[config.mk]
export PLATFORM = ihp-sg13g2
export DESIGN_NAME = fpm_exp_sequencer
export DESIGN_NICKNAME = d
export VERILOG_FILES = /design/src/rtl/fpm_pkg.sv /design/src/rtl/fpm_exp_adder.sv /design/src/rtl/fpm_exp_sequencer.sv
export SDC_FILE = /design/constraint.sdc
export NUM_CORES = 1
export LEC_CHECK = 0
export ABC_CLOCK_PERIOD_IN_PS = 1400
export BUFFER_PORTS_ARGS = -buffer_cell sg13g2_buf_2
export CAP_MARGIN = 20
export CORE_MARGIN = 25
export CORE_UTILIZATION = 35
export DETAILED_ROUTE_END_ITERATION = 6
export PLACE_DENSITY_LB_ADDON = 0.05
export SYNTH_ARGS = -nofsm -noshare
export SYNTH_HDL_FRONTEND = slang
export SYNTH_SLANG_ARGS = --single-unit
[constraint.sdc]
create_clock -name clk -period 1.4 [get_ports clk]
set_clock_uncertainty 0.05 [all_clocks]
set_input_delay 0.07 -clock clk [delete_from_list [all_inputs] [get_ports clk]]
set_output_delay 0.07 -clock clk [all_outputs]
set_load 0.01 [all_outputs]
[src/rtl/fpm_pkg.sv]
// Shared definitions for the FP multiplier exponent path: default widths,
// accumulator width derivation and the sequencer state encoding.
package fpm_pkg;

    localparam int FPM_EXP_W = 5;
    localparam int FPM_BIAS  = 15;

    // Accumulator needs one bit for the a+b carry and one for the sign after -BIAS.
    function automatic int fpm_add_w(input int exp_w);
        return exp_w + 2;
    endfunction

    typedef enum logic [2:0] {
        ST_IDLE = 3'd0,
        ST_ADD  = 3'd1,
        ST_BIAS = 3'd2,
        ST_NORM = 3'd3,
        ST_DONE = 3'd4
    } fpm_state_e;

endpackage

[src/rtl/fpm_exp_adder.sv]
// The single shared exponent adder: sum = a + b + cin, purely combinational.
module fpm_exp_adder #(
    parameter int W = 7
) (
    input  logic [W-1:0] a,
    input  logic [W-1:0] b,
    input  logic         cin,
    output logic [W-1:0] sum
);

    assign sum = a + b + {{(W-1){1'b0}}, cin};

endmodule

[src/rtl/fpm_exp_sequencer.sv]
// Exponent sequencer for the FP multiplier: a+b, -BIAS, +normalise shift on one
// shared adder, then saturate and flag. Optional zero bypass: FPM_EXP_ZERO_BYPASS_EN.
module fpm_exp_sequencer
    import fpm_pkg::*;
#(
    parameter int EXP_W = FPM_EXP_W,
    parameter int BIAS  = FPM_BIAS
) (
    input  logic             clk,
    input  logic             rst_n,
    input  logic             in_valid,
    output logic             in_ready,
    input  logic [EXP_W-1:0] exp_a,
    input  logic [EXP_W-1:0] exp_b,
    input  logic             norm_valid,
    input  logic             norm_shift,
    output logic             out_valid,
    input  logic             out_ready,
    output logic [EXP_W-1:0] exp_out,
    output logic             ovf,
    output logic             unf,
    output logic             busy
);

    localparam int ADD_W = fpm_add_w(EXP_W);
    localparam logic signed [ADD_W-1:0] EXP_MAX  = ADD_W'((1 << EXP_W) - 1);
    localparam logic        [ADD_W-1:0] BIAS_INV = ~ADD_W'(BIAS);

    // Handshakes: a transfer happens on a rising edge where valid and ready are
    // both 1; valid, once raised, holds with its data stable until that edge.

    fpm_state_e state_q, state_d;

    logic [ADD_W-1:0] op_a_q, op_b_q, acc_q;
    logic [EXP_W-1:0] exp_out_q;
    logic             ovf_q, unf_q;

    logic [ADD_W-1:0]        add_a, add_b, add_sum;
    logic                    add_cin;
    logic                    accept;
    logic signed [ADD_W-1:0] final_acc;
    logic                    ovf_d, unf_d;
    logic [EXP_W-1:0]        exp_d;

`ifdef FPM_EXP_ZERO_BYPASS_EN
    logic zero_op;
    assign zero_op = (exp_a == '0) || (exp_b == '0);
`endif

    assign accept    = in_valid && (state_q == ST_IDLE);
    assign in_ready  = (state_q == ST_IDLE);
    assign busy      = (state_q != ST_IDLE);
    assign out_valid = (state_q == ST_DONE);
    assign exp_out   = exp_out_q;
    assign ovf       = ovf_q;
    assign unf       = unf_q;

    fpm_exp_adder #(.W(ADD_W)) u_adder (
        .a   (add_a),
        .b   (add_b),
        .cin (add_cin),
        .sum (add_sum)
    );

    always_comb begin
        state_d = state_q;
        add_a   = acc_q;
        add_b   = '0;
        add_cin = 1'b0;
        case (state_q)
            ST_IDLE: begin
                if (accept) begin
`ifdef FPM_EXP_ZERO_BYPASS_EN
                    state_d = zero_op ? ST_DONE : ST_ADD;
`else
                    state_d = ST_ADD;
`endif
                end
            end
            ST_ADD: begin
                add_a   = op_a_q;
                add_b   = op_b_q;
                state_d = ST_BIAS;
            end
            ST_BIAS: begin
                // Subtract BIAS as ~BIAS + 1, the +1 coming in on the carry.
                add_b   = BIAS_INV;
                add_cin = 1'b1;
                state_d = ST_NORM;
            end
            ST_NORM: begin
                add_cin = norm_shift;
                if (norm_valid) state_d = ST_DONE;
            end
            ST_DONE: begin
                if (out_ready) state_d = ST_IDLE;
            end
            default: state_d = ST_IDLE;
        endcase
    end

    // Flags are judged on the signed value the NORM step is about to store.
    always_comb begin
        final_acc = $signed(add_sum);
        ovf_d     = (final_acc >= EXP_MAX);
        unf_d     = final_acc[ADD_W-1] || (final_acc == '0);
        exp_d     = add_sum[EXP_W-1:0];
        if (ovf_d) exp_d = '1;
        else if (unf_d) exp_d = '0;
    end

    always_ff @(posedge clk) begin
        if (!rst_n) begin
            state_q   <= ST_IDLE;
            op_a_q    <= '0;
            op_b_q    <= '0;
            acc_q     <= '0;
            exp_out_q <= '0;
            ovf_q     <= 1'b0;
            unf_q     <= 1'b0;
        end else begin
            state_q <= state_d;
            case (state_q)
                ST_IDLE: begin
                    if (accept) begin
                        op_a_q <= {{(ADD_W-EXP_W){1'b0}}, exp_a};
                        op_b_q <= {{(ADD_W-EXP_W){1'b0}}, exp_b};
`ifdef FPM_EXP_ZERO_BYPASS_EN
                        if (zero_op) begin
                            exp_out_q <= '0;
                            ovf_q     <= 1'b0;
                            unf_q     <= 1'b1;
                        end
`endif
                    end
                end
                ST_ADD, ST_BIAS: acc_q <= add_sum;
                ST_NORM: begin
                    if (norm_valid) begin
                        acc_q     <= add_sum;
                        exp_out_q <= exp_d;
                        ovf_q     <= ovf_d;
                        unf_q     <= unf_d;
                    end
                end
                default: ;
            endcase
        end
    end

endmodule
Yosys cells after proc, flatten, opt, wreduce, memory -nomap -nowiden
Cells that the tools add are included.
{"block": "word_totals", "register_bits": 27, "latchBits": 0, "ramBits": 0, "romBits": 0, "out_inout_bits": 10, "word_cells": 39, "mem_count": 0}
{"block": "op_classes", "addsub": 2, "n_mul": 0, "div_mod_pow": 0, "order_cmp": 1, "eq_ne": 7, "shift": 0, "mux": 11, "bitwise_logic": 0, "reduce_logical": 11}
{"op": "case mux 7 bit (2 select lines)", "n": 2}
{"op": "case mux 3 bit (5 select lines)", "n": 1}
{"op": "2-to-1 mux 7 bit", "n": 2}
{"op": "2-to-1 mux 5 bit", "n": 2}
{"op": "2-to-1 mux 3 bit", "n": 3}
{"op": "adder 7 x 1 -> 7 bit", "n": 1}
{"op": "adder 7 bit", "n": 1}
{"op": "greater-or-equal comparator 7 x 6 -> 1 bit, second input constant", "n": 1}
{"op": "zero test 7 bit", "n": 1}
{"op": "== test 3 x 2 -> 1 bit, second input constant", "n": 2}
{"op": "AND reduction 2 bit", "n": 3}
{"op": "inequality test 2 x 1 -> 1 bit, second input constant", "n": 2}
{"op": "== test 3 x 1 -> 1 bit, second input constant", "n": 1}
{"op": "== test 3 bit, second input constant", "n": 1}
{"op": "zero test 3 bit", "n": 1}
{"op": "AND reduction 3 bit", "n": 1}
{"op": "nonzero test 3 bit", "n": 1}
{"op": "inequality test 2 bit, second input constant", "n": 1}
{"op": "case mux 1 bit (2 select lines)", "n": 1}
{"op": "nonzero test 2 bit", "n": 1}
{"op": "OR reduction 2 bit", "n": 1}
{"op": "logical AND 1 bit", "n": 1}
{"op": "logical OR 1 bit", "n": 1}

Longest topological paths before layout
{"block": "logic_depth", "word_depth": 8, "mapped_depth": 10, "depth_no_buf": 8}

Modules after synthesis
Synthesis repeated with hierarchy kept, for this count alone.
{"block": "unflattened", "hier_cells": 214, "area_unflattened_um2": 3329.4}
{"mod": "fpm_exp_sequencer", "n_inst": 1, "cells_each": 163, "area_per_inst_um2": 2723.4, "seq_area_each_um2": 1322.7}
{"mod": "fpm_exp_adder", "n_inst": 1, "cells_each": 51, "area_per_inst_um2": 606.0, "seq_area_each_um2": 0.0}

Least setup slack after synthesis
OpenSTA, ideal clock, no wires.
{"block": "synth_timing", "path_kind": "register to register", "start": "register state_q[0]", "end": "register unf_q (netlist: unf)", "arrival_ns": 1.321, "t_required_ns": 1.233, "setup_slack_ns": -0.088, "path_stages_with_launch": 9, "synth_period_minus_slack_ns": 1.488, "cell_sequence": "dfrbpq_1 -> nor2b_2 -> nand4_1 -> a22oi_1 -> nor2_1 -> o21ai_1 -> xor2_1 -> nor4_1 -> nand2b_1"}
{"block": "synth_between", "elab_chain_cells": 6}
{"item": "start, declared", "line": "fpm_exp_sequencer.sv:32", "rtl": "fpm_state_e state_q, state_d;"}
{"item": "start signal, assigned", "line": "fpm_exp_sequencer.sv:122", "rtl": "state_q <= state_d;"}
{"item": "== test 3 x 2 -> 1 bit / == test 3 x 1 -> 1 bit (equally long branches)", "line": "fpm_exp_sequencer.sv:70", "rtl": "case (state_q)"}
{"item": "case mux 7 bit (2 select lines) / 2-to-1 mux 7 bit (equally long branches)", "line": "fpm_exp_sequencer.sv:70"}
{"item": "adder 7 bit", "line": "fpm_exp_adder.sv:11", "rtl": "assign sum = a + b + {{(W-1){1'b0}}, cin};"}
{"item": "adder 7 x 1 -> 7 bit", "line": "fpm_exp_adder.sv:11"}
{"item": "zero test 7 bit", "line": "fpm_exp_sequencer.sv:106", "rtl": "unf_d = final_acc[ADD_W-1] || (final_acc == '0);"}
{"item": "logical OR 1 bit", "line": "fpm_exp_sequencer.sv:106"}
{"item": "end signal, assigned", "line": "fpm_exp_sequencer.sv:143", "rtl": "unf_q <= unf_d;"}
{"item": "end, declared", "line": "fpm_exp_sequencer.sv:36", "rtl": "logic ovf_q, unf_q;"}
Parallel ways exist; a longest one is shown, timed or not.
A chain may end at the register's enable or synchronous reset.

Final worst setup path
{"block": "layout_timing", "start": "register state_q[2]", "end": "register acc_q[4]"}
{"block": "layout_between", "elab_chain_cells": 6}
{"item": "== test 3 x 2 -> 1 bit / == test 3 x 1 -> 1 bit (equally long branches)", "line": "fpm_exp_sequencer.sv:70, fpm_exp_sequencer.sv:123"}
{"item": "case mux 7 bit (2 select lines) / 2-to-1 mux 7 bit (equally long branches)", "line": "fpm_exp_sequencer.sv:70"}
{"item": "adder 7 bit", "line": "fpm_exp_adder.sv:11"}
{"item": "adder 7 x 1 -> 7 bit", "line": "fpm_exp_adder.sv:11"}
{"item": "2-to-1 mux 7 bit", "line": "fpm_exp_sequencer.sv:139", "rtl": "if (norm_valid) begin"}
{"item": "case mux 7 bit (2 select lines)", "line": "fpm_exp_sequencer.sv:123", "rtl": "case (state_q)"}
{"item": "end signal, assigned", "line": "fpm_exp_sequencer.sv:137", "rtl": "ST_ADD, ST_BIAS: acc_q <= add_sum;"}
{"item": "end signal, assigned", "line": "fpm_exp_sequencer.sv:140", "rtl": "acc_q <= add_sum;"}
{"item": "end, declared", "line": "fpm_exp_sequencer.sv:34", "rtl": "logic [ADD_W-1:0] op_a_q, op_b_q, acc_q;"}
Parallel ways exist; a longest one is shown, timed or not. The select of a mux whose other input is x is not followed.

==> results.tsv <==
metric	value	unit
IO Port Bufs	25	
routability-driven placement congestion ratio	0.479	
Die Span Y	144	µm
GRT Overall Usage	4.69	%
Main synth FF type	dfrbpq_1	
Die W	144	µm
H-tree depth	2	
remaining global-route overflow	0	
Tap Cells	0	
Final Max Tran Viols	0	
run status	finished, violations left	
Routed WL	6790	µm
clock latency on the worst-skew pair	0.20	ns
count of cell types in the netlist	26	
Fill cells	544	
CTS tree	done	
largest family of logic cells by synthesized area	simple AND/OR/NAND/NOR gates	
DR pass1 iterations	4	
detailed placement HPWL	5430	µm
maximum vdd drop	6.03	mV
vias in the first global route	1852	
Setup crit end kind	flip-flop	
largest net degree at the start of global routing	9	
CP peak stage delay	0.22	ns
area of the multi-input gates	0.00168	mm²
mux contribution to synthesized area	1.77	%
sequential-to-total area share from yosys stat	43.1	%
Startpoint Class	flip-flop	
Clk pin slew, worst setup/hold paths	0.05	ns
diode count	0	
I/O pins	26	
Placed Cells	328	
final setup margin	-0.108	ns
post-synthesis xor/xnor area fraction	4.73	%
initial core utilization	36.3	%
Syn Std Cell Area	0.00307	mm²
Final Hold Vio Count	0	
Yosys top cell area share	43.1	%
CTS max path bufs	2	
Area contributors post-synth	dfrbpq_1, a21oi_1, nand2_1	
FF+latch area	0.00133	mm²
Leakage Power	268	nW
syn_area_per_cell	14.1	µm²
Post-route DRC	0	
failing checks	setup timing	
Worst Hold Class	in2reg	
worst-margin pin slew	0.282	ns
first-pass GRT wire length	10800	µm
largest area contributor in the netlist	dfrbpq_1	
Max transition margin	88.7	%
Core Box Area	0.00845	mm²
critical path class	reg2reg	
Critical Path RT	1.43	ns
total number of yosys warnings	1	
crit path DAT	1.53	ns
clock root cell	buf_4	
clk sinks	27	
Routed wire per std cell	19.0	µm
Crit-path slowest cell	a221oi_1	
final setup fails	10	
vias per cell	4.99	
post-synthesis simple-gate area fraction	29.3	%
Initial DRC Count	94	
Finished Layout Cells	357	
# rows	24	
RSZ-0062 raised after global routing	true	
# nets final	372	
Pwr per Cell Area	431	mW/mm²
Synth Instances	218	
Worst Path Max Fanout	5	
TritonCTS Buffers	5	
post-layout util	51.8	%
die area	0.0206	mm²
area grow syn2layout	42.5	%
share of cells above drive strength 1	16.5	%
post-synthesis compound-gate area fraction	17.4	%
Routed Antenna Nets	0	
max-fanout violation count	0	
Fmax	663	MHz
min Tclk post-route	1.51	ns
CP Cell Sequence	nand2b_1 -> o21ai_1 -> a22oi_1 -> buf_2 -> o21ai_1 -> nor2b_1 -> a221oi_1 -> nand2b_1 -> a21oi_2	
Max-Cap Viols	0	
Tcrit/Tclk final	108	%
initial antenna violation count	0	
via count	1782	
FF+latch count, synth	27	
placed cells by master, fill, tap and decap left out, drive strengths merged:
master | Yosys | final
buf | 8 | 109
nand2 | 28 | 28
tiehi | 1 | 27
dfrbpq | 27 | 27
a21oi | 25 | 25
o21ai | 21 | 21
nor2 | 21 | 21
nand3 | 19 | 19
nand2b | 12 | 12
dlygate4sd3 | 0 | 11
inv | 8 | 9
a22oi | 7 | 7
nor2b | 6 | 6
xor2 | 5 | 5
xnor2 | 5 | 5
nor3 | 5 | 5
and2 | 4 | 4
nand4 | 3 | 3
mux2 | 3 | 3
and3 | 3 | 3
and4 | 2 | 2
a221oi | 2 | 2
a21o | 1 | 1
nand3b | 1 | 1
nor4 | 1 | 1
area by class of cell:
type,instances,share of cell area [%]
clock inverter,1,0.124
timing repair buffer,113,23.6
tie,27,4.48
sequential,27,30.3
inverter,8,0.996
clock buffer,7,1.99
multi-input combinational,174,38.5
per-layer routing:
| metal | global-route usage, % | up-vias | wire length [µm] |
|---|---|---|---|
| Metal5 | 0 | - | 0 |
| Metal2 | 11.7 | 741 | 3830 |
| Metal3 | 7.54 | 12 | 2910 |
| Metal1 | - | 1029 | - |
| Metal4 | 0 | 0 | 55 |
flip-flops by register name, summed over array words and instances, names as in the netlist:
| register | flops |
|---|---|
| op_a_q | 5 |
| acc_q | 7 |
| unf | 1 |
| ovf | 1 |
| exp_out | 5 |
| op_b_q | 5 |
| state_q | 3 |
report_power, final:
group	switching (mW)	total [mW]	internal (mW)
sequential	0.0239	1.12	1.10
combinational	0.224	0.434	0.211
clock	0.175	0.326	0.151
total	0.423	1.88	1.46
cells in the mapped netlist, drive strengths merged (5+ instances only):
| library cell | n |
|---|---|
| o21ai | 21 |
| a21oi | 25 |
| buf | 8 |
| dfrbpq | 27 |
| nand3 | 19 |
| nor2 | 21 |
| a22oi | 7 |
| nand2b | 12 |
| xor2 | 5 |
| xnor2 | 5 |
| nor3 | 5 |
| nor2b | 6 |
| nand2 | 28 |
| inv | 8 |
metrics by stage:
step | TNS [ns] | power, mW | worst slack [ns] | area (µm²) | hold WS [ns]
CTS | -0.713 | 1.90 | -0.0864 | 4330 | 0.0295
detailed placement | -0.764 | 1.53 | -0.116 | 3970 | 0.198
finish | -0.686 | 1.88 | -0.108 | 4370 | 0.0413
global route | -2.15 | 1.98 | -0.225 | 4370 | 0.0245
floorplan | -0.0961 | 1.36 | -0.0196 | 3260 | 0.107
global placement | -0.557 | 1.53 | -0.101 | 3970 | 0.195
kinds of logic (layout without fill, tap and decap cells):
group / after synthesis / in the layout
AND/OR/NAND/NOR: 105 / 105
AO/OA/AOI/OAI: 56 / 56
flip-flops: 27 / 27
buffers and inverters: 16 / 129
XOR/XNOR: 10 / 10
multiplexers: 3 / 3
other: 1 / 27
final timing paths:
path | startpoint | endpoint | slack, ns | cells past startpoint
hold / removal | in_valid | op_b_q[0] | 0.04 | 3
setup reg to reg | state_q[2] | acc_q[4] | -0.11 | 9
hold reg to reg | exp_out[0] | exp_out[0] | 0.24 | 2
setup / recovery | state_q[2] | acc_q[4] | -0.11 | 9
worst max-delay path: cells and delay by family (launching register included):
kind                   cells  cell delay [ns]
AO/OA/AOI/OAI              5             0.69
buffers and inverters      1             0.10
flip-flops                 1             0.21
AND/OR/NAND/NOR            3             0.32
what timing repair did:
item / CTS / global route
gates resized for setup: 8 / 7
endpoints found under the setup margin: 12 / 15
endpoints found under the hold margin: 12 / 0
hold buffers: 11 / 0
pin swaps: 10 / 1
setup buffers: 8 / 2
(Power assumes the default switching activity.)
